==> src/rtl/cache_stats_pkg.sv <==
// Shared FSM/access-class types and default latency weights for cache_stats_monitor.
package cache_stats_pkg;

  typedef enum logic {IDLE, WAIT} state_t;

  typedef enum logic [1:0] {CLS_L1, CLS_L2, CLS_MISS} cls_t;

  localparam int DEF_L1_LAT  = 1;
  localparam int DEF_L2_LAT  = 10;
  localparam int DEF_MEM_LAT = 100;

  // Wide enough for RESP_DELAY up to 15.
  localparam int DLY_W = 4;

endpackage

==> src/rtl/seq_divider.sv <==
// Restoring shift-subtract unsigned divider: one quotient bit per cycle, start/done handshake.
module seq_divider #(
  parameter int W = 32
) (
  input  logic         clk,
  input  logic         rst,
  input  logic         start,
  input  logic [W-1:0] dividend,
  input  logic [W-1:0] divisor,
  output logic [W-1:0] quotient,
  output logic         done
);
  localparam int CW = $clog2(W + 1);

  logic [W-1:0]  rem;
  logic [W-1:0]  dsr;
  logic [CW-1:0] cnt;
  logic          busy;
  logic [W:0]    shifted;
  logic [W-1:0]  diff;

  // The quotient register doubles as the dividend shifter.
  always_comb begin
    shifted = {rem, quotient[W-1]};
    diff    = shifted[W-1:0] - dsr;
  end

  always_ff @(posedge clk) begin
    if (rst) begin
      rem      <= '0;
      dsr      <= '0;
      quotient <= '0;
      cnt      <= '0;
      busy     <= 1'b0;
      done     <= 1'b0;
    end else begin
      done <= 1'b0;
      if (start) begin
        rem      <= '0;
        dsr      <= divisor;
        quotient <= dividend;
        cnt      <= CW'(W);
        busy     <= 1'b1;
      end else if (busy) begin
        if (shifted >= {1'b0, dsr}) begin
          rem      <= diff;
          quotient <= {quotient[W-2:0], 1'b1};
        end else begin
          rem      <= shifted[W-1:0];
          quotient <= {quotient[W-2:0], 1'b0};
        end
        cnt <= cnt - CW'(1);
        if (cnt == CW'(1)) begin
          busy <= 1'b0;
          done <= 1'b1;
        end
      end
    end
  end

endmodule

==> src/rtl/cache_stats_monitor.sv <==
// Cache access classifier with saturating hit/miss counters and weighted latency sum.
// Define CACHE_STATS_AVG_EN to add the Q8.8 average-latency outputs (amat_q8/amat_valid).
module cache_stats_monitor
  import cache_stats_pkg::*;
#(
  parameter int CNT_W      = 16,
  parameter int SUM_W      = 24,
  parameter int L1_LAT     = DEF_L1_LAT,
  parameter int L2_LAT     = DEF_L2_LAT,
  parameter int MEM_LAT    = DEF_MEM_LAT,
  parameter int RESP_DELAY = 1
) (
  input  logic             clk,
  input  logic             rst,
  input  logic             read,
  input  logic             l1_hit,
  input  logic             l2_hit,
  input  logic             clear,
  output logic [CNT_W-1:0] access_count,
  output logic [CNT_W-1:0] l1_count,
  output logic [CNT_W-1:0] l2_count,
  output logic [CNT_W-1:0] miss_count,
  output logic [CNT_W-1:0] drop_count,
  output logic [SUM_W-1:0] latency_sum,
  output logic             sat,
  output logic             busy
`ifdef CACHE_STATS_AVG_EN
  ,
  output logic [15:0]      amat_q8,
  output logic             amat_valid
`endif
);
  localparam logic [DLY_W-1:0] RELOAD = DLY_W'(RESP_DELAY - 1);

  state_t           state;
  logic [DLY_W-1:0] delay_cnt;
  logic             sample;
  cls_t             cls;
  logic [SUM_W:0]   lat_add;
  logic [SUM_W:0]   sum_next;
  logic             class_full;
  logic             sum_ovf;

  function automatic logic [CNT_W-1:0] sat_inc(input logic [CNT_W-1:0] v);
    return (v == '1) ? v : v + CNT_W'(1);
  endfunction

  assign sample = (state == WAIT) && (delay_cnt == '0);

  // Classification priority: L1, then L2, then memory.
  always_comb begin
    // NOTE: every output gets a default first so no path can infer a latch.
    cls        = CLS_MISS;
    lat_add    = (SUM_W+1)'(MEM_LAT);
    class_full = (miss_count == '1);
    if (l1_hit) begin
      cls        = CLS_L1;
      lat_add    = (SUM_W+1)'(L1_LAT);
      class_full = (l1_count == '1);
    end else if (l2_hit) begin
      cls        = CLS_L2;
      lat_add    = (SUM_W+1)'(L2_LAT);
      class_full = (l2_count == '1);
    end
    sum_next = {1'b0, latency_sum} + lat_add;
    sum_ovf  = sum_next[SUM_W];
  end

  // clear behaves like reset for the statistics and aborts any outstanding request.
  always_ff @(posedge clk) begin
    if (rst || clear) begin
      // NOTE: sequential state uses non-blocking assignments only.
      state        <= IDLE;
      delay_cnt    <= '0;
      busy         <= 1'b0;
      access_count <= '0;
      l1_count     <= '0;
      l2_count     <= '0;
      miss_count   <= '0;
      drop_count   <= '0;
      latency_sum  <= '0;
      sat          <= 1'b0;
    end else begin
      case (state)
        IDLE: begin
          if (read) begin
            state     <= WAIT;
            delay_cnt <= RELOAD;
            busy      <= 1'b1;
          end
        end
        WAIT: begin
          if (sample) begin
            access_count <= sat_inc(access_count);
            case (cls)
              CLS_L1:  l1_count   <= sat_inc(l1_count);
              CLS_L2:  l2_count   <= sat_inc(l2_count);
              default: miss_count <= sat_inc(miss_count);
            endcase
            latency_sum <= sum_ovf ? '1 : sum_next[SUM_W-1:0];
            if ((access_count == '1) || class_full || sum_ovf) sat <= 1'b1;
            // A read on the sample cycle is accepted back-to-back.
            if (read) begin
              delay_cnt <= RELOAD;
            end else begin
              state <= IDLE;
              busy  <= 1'b0;
            end
          end else begin
            delay_cnt <= delay_cnt - DLY_W'(1);
            if (read) begin
              drop_count <= sat_inc(drop_count);
              if (drop_count == '1) sat <= 1'b1;
            end
          end
        end
        default: state <= IDLE;
      endcase
    end
  end

`ifdef CACHE_STATS_AVG_EN
  localparam int DW = SUM_W + 8;

  logic          upd_q;
  logic          div_start;
  logic          div_done;
  logic          div_run;
  logic          div_pend;
  logic          div_zero;
  logic [DW-1:0] div_q;

  // upd_q marks the cycle in which freshly updated counters are visible.
  always_ff @(posedge clk) begin
    if (rst || clear) upd_q <= 1'b0;
    else              upd_q <= sample;
  end

  assign div_start = !clear && (upd_q || div_pend) && (!div_run || div_done);

  seq_divider #(.W(DW)) u_div (
    .clk      (clk),
    .rst      (rst || clear),
    .start    (div_start),
    .dividend ({latency_sum, 8'h00}),
    .divisor  (DW'(access_count)),
    .quotient (div_q),
    .done     (div_done)
  );

  // Updates landing mid-divide collapse into a single follow-up divide.
  always_ff @(posedge clk) begin
    if (rst || clear) begin
      div_run    <= 1'b0;
      div_pend   <= 1'b0;
      div_zero   <= 1'b0;
      amat_q8    <= '0;
      amat_valid <= 1'b0;
    end else if (div_start) begin
      div_run    <= 1'b1;
      div_pend   <= 1'b0;
      div_zero   <= (access_count == '0);
      amat_valid <= 1'b0;
    end else begin
      if (upd_q) div_pend <= 1'b1;
      if (div_done) begin
        div_run    <= 1'b0;
        amat_valid <= 1'b1;
        if (div_zero)                  amat_q8 <= '0;
        else if (div_q > DW'(16'hFFFF)) amat_q8 <= 16'hFFFF;
        else                           amat_q8 <= div_q[15:0];
      end
    end
  end
`endif

endmodule

==> config.mk <==
export PLATFORM = ihp-sg13g2
export DESIGN_NAME = cache_stats_monitor
export DESIGN_NICKNAME = d
export VERILOG_FILES = /design/src/rtl/cache_stats_pkg.sv /design/src/rtl/seq_divider.sv /design/src/rtl/cache_stats_monitor.sv
export SDC_FILE = /design/constraint.sdc
export NUM_CORES = 1
export LEC_CHECK = 0
export BUFFER_PORTS_ARGS = -buffer_cell sg13g2_buf_1
export CELL_PAD_IN_SITES_DETAIL_PLACEMENT = 0
export CELL_PAD_IN_SITES_GLOBAL_PLACEMENT = 1
export CORE_ASPECT_RATIO = 0.9
export CORE_MARGIN = 20
export CORE_UTILIZATION = 48
export DETAILED_ROUTE_END_ITERATION = 7
export HOLD_SLACK_MARGIN = 0.03
export PLACE_DENSITY = 0.89
export SETUP_SLACK_MARGIN = 0.3
export SLEW_MARGIN = 10
export SYNTH_ARGS = -nofsm -noshare
export SYNTH_HDL_FRONTEND = slang
export SYNTH_SLANG_ARGS = --single-unit
==> constraint.sdc <==
create_clock -name clk -period 3.8 [get_ports clk]
set_input_delay 0.38 -clock clk [delete_from_list [all_inputs] [get_ports clk]]
set_output_delay 0.38 -clock clk [all_outputs]
set_load 0.02 [all_outputs]
==> results.cfg, run 1 <==
[outcome]
status = finished with violations
violations = max-fanout violations

[floorplanning]
rows = 36
dieArea_sq_mm = 0.0358
nWellTaps = 0
die_w_um = 197
initial_core_util_pct = 50.1
ioPinCount = 112
core_region_area_sq_mm = 0.0214
die_h_um = 182

[placed_design]
port_buffers = 111
hpwl_um = 16300
preCtsSetupSlack_ns = 1.89
dp_cells = 868
finalWeightedCongestion = 0.524

[timing]
rsz0062_at_grt = false
drv_fanout = 1
setup_violations = 0
slew_viol_final = 0
min_period_ns = 1.76
final.setup.worst_slack_ns = 2.04
maxSlewHeadroom_pct = 81.1
fmax_mhz = 568
hold_viol_final = 0
fin_crit_sh_pct = 46.3
worst_pin_slew_ns = 0.473
skew_ns = 0.00310
tns_ns = 0

[finish]
mostFrequentLayoutCell = buf_1
fin_nets = 893
multiInputGateArea_sq_mm = 0.00477
regArea_sq_mm = 0.00544
diodes = 0
syn2layout_area_growth_pct = 21.2
nFillCells = 1145
finalNonFillerCells = 886
drive_gt1_share_pct = 3.16
layout_common_cells = buf_1, nor2_1, dfrbpq_1, tiehi, nand3_1

[clock_network]
cts-root-buf = buf_8
insertion_delay_ns = 0.30
path_clk_slew_ns = 0.03
cts_post_setup_buffers_inserted = 0
cts_tree = done
cts_buffer_depth = 2
holdBufCountCts = 0
htreeDepth = 4
cts_buffers = 17
clkSinkCount = 111
cts.repair.resized = 0

[worst_setup_path]
worstPathMaxFanout = 8
worstSetupEndpointType = register
startpoint_type = register
required_ns = 3.95
cp-startpoint = delay_cnt[0]
cp.arrival_ns = 1.91
r2r-start = delay_cnt[0]
crit_type = register to register

[global_route]
antenna_found_initial = 0
track_usage_pct = 7.74
overflow = 0
grt_max_degree = 17
grt_pass1_wl_um = 32600
grt_pass1_vias = 5009

[detailed_routing]
viasPerCell = 5.58
drt_first_pass_iters = 4
drtAntennaViolNets = 0
vias = 4943
drt-metal2-wl_um = 11200
metal3_length_um = 8740
drt_first_iter_violations = 291
drcViolationCount = 0
routed_wl_um = 20300
wl_per_cell_um = 23.0
metal4_length_um = 381

[yosys]
synthXorXnorAreaFrac_pct = 9.64
synth_comb_area_leader = simple AND/OR/NAND/NOR gates
ys_ff_latch = 111
synthDominantCellAreaShare_pct = 50.8
syn-instance-count = 652
synth-simple-area-share_pct = 27.2
synth-compound-area-share_pct = 7.24
synth_cell_types = 34
synthMuxAreaShare_pct = 0.509
ys_warn_count = 1
avgSynthCellArea_sq_um = 16.4
syn_area_sq_mm = 0.0107
yosysTopAreaCell = dfrbpq_1
synth-seq-area-share_pct = 50.8
ys_top_cells_by_area = dfrbpq_1, nor2_1, xor2_1

[pwr]
ir_drop_mv = 5.46
powerDensity_mw_per_mm2 = 200
p_leak_nw = 576

[flow_run]
drv_cap = 0

[worst_hold_path]
hp-class = primary input to register
hp-start = read
state kept, by name, indices dropped and copies added, names as in the netlist, 4 cells and up:
register      flops
access_count     16
delay_cnt         4
drop_count       16
l1_count         16
l2_count         16
latency_sum      24
miss_count       16
worst max-delay path, stage by stage, from the launching register on:
cell      delay, ns
dfrbpq_1       0.23
nor3_1         0.23
nand2_1        0.28
buf_1          0.20
a21oi_2        0.17
buf_1          0.21
nand4_1        0.14
a221oi_1       0.17
cell type report:
cell class / instances / share of cell area [%]
Inverter: 34 / 1.43
Timing Repair Buffer: 138 / 7.73
Sequential cell: 111 / 42.0
Clock buffer: 17 / 5.78
Multi-Input combinational cell: 474 / 36.8
Tie cell: 111 / 6.22
Clock inverter: 1 / 0.0420
cells by family (layout without fill, tap and decap cells):
kind of cell    count (synthesis)  after routing
mux                             3              3
buf+inv                        66            190
flops                         111            111
other cells                     1            111
xor+xnor                       71             71
compound gates                 71             71
simple gates                  329            329
final timing paths:
check,to,cells after the start,slack [ns]
worst max-delay path,latency_sum[13],7,2.04
worst min-delay path,state,3,0.31
worst max register to register,latency_sum[13],7,2.04
worst min register to register,latency_sum[9],2,0.31
synth_stat cells (all sizes together):
cell type,instances
nand2b,3
nand4,24
or2,6
buf,32
mux2,3
a21oi,30
nor3,27
and3,12
tiehi,1
xor2,42
a21o,3
nand3,46
and4,7
inv,34
o21ai,18
xnor2,29
nor2,118
a221oi,17
nor2b,11
a22oi,3
nor4,13
dfrbpq,111
and2,19
nand2,40
or4,1
nand3b,2
routing by layer:
metal	GRT usage (%)	vias to the layer above	part of all wire, %
Metal1	-	2662	-
Metal2	20.0	2212	55
Metal3	11.8	69	43
Metal4	0	0	1.9
Metal5	0	-	0
power by group:
part	total, mW	switching [mW]	internal, mW
Clock	0.953	0.322	0.631
Sequential	1.59	0.00210	1.58
Combinational	0.0534	0.0417	0.0117
Total	2.59	0.366	2.23
through the flow:
| stage | cell area (sq um) | power (mW) | utilization (%) | hold slack [ns] |
|---|---|---|---|---|
| 3_3_place_gp | 12200 | 1.65 | 57.1 | 0.301 |
| 2_1_floorplan | 11500 | 1.64 | - | 0.290 |
| 3_5_place_dp | 12200 | 1.65 | 57.1 | 0.307 |
| 4_1_cts | 13000 | 2.62 | 60.7 | 0.297 |
| 5_1_grt | 13000 | 2.66 | 60.7 | 0.320 |
| 6_report | 13000 | 2.59 | 60.7 | 0.309 |
Note: power is estimated with default switching activity, not from simulation.
==> run 2: changes to the inputs <==
Settings changed: CORE_UTILIZATION 48 to 45, PLACE_DENSITY 0.89 to 0.84.
Clock period 3.8 ns to 1.8 ns, I/O delays scaled along.
==> results.cfg, run 2 (synthesis gave the netlist of run 1 again) <==
[floorplanning]
nWellTaps = 0
dieArea_sq_mm = 0.0377
die_h_um = 186
rows = 37
core_region_area_sq_mm = 0.0227
ioPinCount = 112
die_w_um = 202
initial_core_util_pct = 47.1

[detailed_routing]
vias = 5084
drt_first_pass_iters = 4
wl_per_cell_um = 22.8
drt_first_iter_violations = 355
metal3_length_um = 9490
drtAntennaViolNets = 0
drt-metal2-wl_um = 11200
metal4_length_um = 419
viasPerCell = 5.50
drcViolationCount = 0
routed_wl_um = 21100

[pwr]
p_comb_share_pct = 2.2
p_leak_nw = 638
p_seq_share_pct = 61.1
switchingPower_uw = 776
powerDensity_mw_per_mm2 = 409
switching_share_pct = 14.2
internal_power_mw = 4.71
ir_drop_mv = 4.91
power_frac_clock_pct = 36.7

[clock_network]
clkSinkCount = 111
path_clk_slew_ns = 0.03
holdBufCountCts = 0
insertion_delay_ns = 0.30
cts-root-buf = buf_8
cts_buffer_depth = 2
htreeDepth = 4
cts_tree = done
cts_buffers = 17

[timing]
min_period_ns = 1.38
tns_ns = 0
worst_pin_slew_ns = 0.441
hold_viol_final = 0
skew_ns = 0.00287
fin_crit_sh_pct = 76.5
fmax_mhz = 727
rsz0062_at_grt = true
maxSlewHeadroom_pct = 82.4
setup_violations = 0
slew_viol_final = 0
drv_fanout = 1

[global_route]
grt_pass1_wl_um = 32800
metal3_usage_pct = 12.3
antenna_found_initial = 0
overflow = 0
top_usage_layer = Metal2
use_metal4_pct = 0
grt_max_degree = 17
track_usage_pct = 7.48
grtUsagemetal2_pct = 18.3
grt_pass1_vias = 5094

[worst_setup_path]
required_ns = 1.95
startpoint_type = register
worstPathMaxFanout = 8
crit_type = register to register
cp.arrival_ns = 1.52
reg2reg_slack_ns = 0.42
worstSetupEndpointType = register

[finish]
fin_nets = 931
mostFrequentLayoutCell = buf_1
syn2layout_area_growth_pct = 25.3
drive_gt1_share_pct = 6.06
layout_common_cells = buf_1, nor2_1, tiehi
regMostFlops = latency_sum
diodes = 0
largest_register_ffs = 24
utilization_pct = 59.0

[placed_design]
hpwl_um = 16400
port_buffers = 111
finalWeightedCongestion = 0.545

[outcome]
status = finished with violations
violations = max-fanout violations

[worst_hold_path]
hp-class = primary input to register

[flow_run]
drv_cap = 0
-- run 2: cell types whose count changed in the layout (fill, tap and decap cells not counted), moves of 3 or more --
cell,delta
nand2_1,-3
nor3_1,-4
nand2_2,+3
nor4_2,+4
buf_2,+7
nor4_1,-4
buf_1,+25
buf_4,+5
nor3_2,+4
-- run 2: metrics by stage --
stage                     hold WS (ns)  setup WS, ns  cell area (sq um)  instances  total power [mW]
after floorplan                  0.275         0.453              11500        762              3.46
after global placement           0.304         0.248              12300        878              3.49
after detailed placement         0.304         0.156              12300        878              3.50
after CTS                        0.128         0.313              13100        898              5.53
after global routing             0.142         0.280              13400        924              5.62
final                            0.130         0.424              13400        924              5.49
-- run 2: layout make-up --
class	count	area [sq um]
inverters	34	185
tie cells	111	806
flip-flops and latches	111	5440
fillers	1224	9290
clock buffers	17	749
clock inverters	1	5.44
repair buffers	176	1340
multi-input cells	474	4870
-- run 2: power by group through the flow --
stage               sequential [mW]  combinational [mW]  clock (mW)
finish                         3.35               0.123        2.01
global route                   3.35               0.140        2.13
CTS                            3.35               0.117        2.06
detailed placement             3.38               0.115           0
global placement               3.38               0.113           0
floorplan                      3.38              0.0817           0
-- run 2: per-layer routing --
metal / vias to the layer above / part of all wire (%)
Metal5: - / 0
Metal4: 0 / 2.0
Metal3: 97 / 45
Metal2: 2244 / 53
Metal1: 2743 / -
-- run 2: path summary, 6_finish.rpt --
check	cells past startpoint	startpoint	to
setup / recovery	6	latency_sum[5]	latency_sum[16]
hold / removal	3	read	state
setup reg to reg	6	latency_sum[5]	latency_sum[16]
hold reg to reg	2	latency_sum[9]	latency_sum[9]
-- run 2: timing repair --
action | 4_1_cts | 5_1_grt
pin swaps | 2 | 13
gates resized for setup | 4 | 13
setup buffers | 2 | 26
endpoints found under the setup margin | 27 | 51
-- run 2: critical path: stages (launching register included) --
cell and delay, ns:
dfrbpq_1 0.25, or2_1 0.11, nand3_1 0.20, a21oi_2 0.19, buf_2 0.16, nand4_1 0.14
a221oi_1 0.19
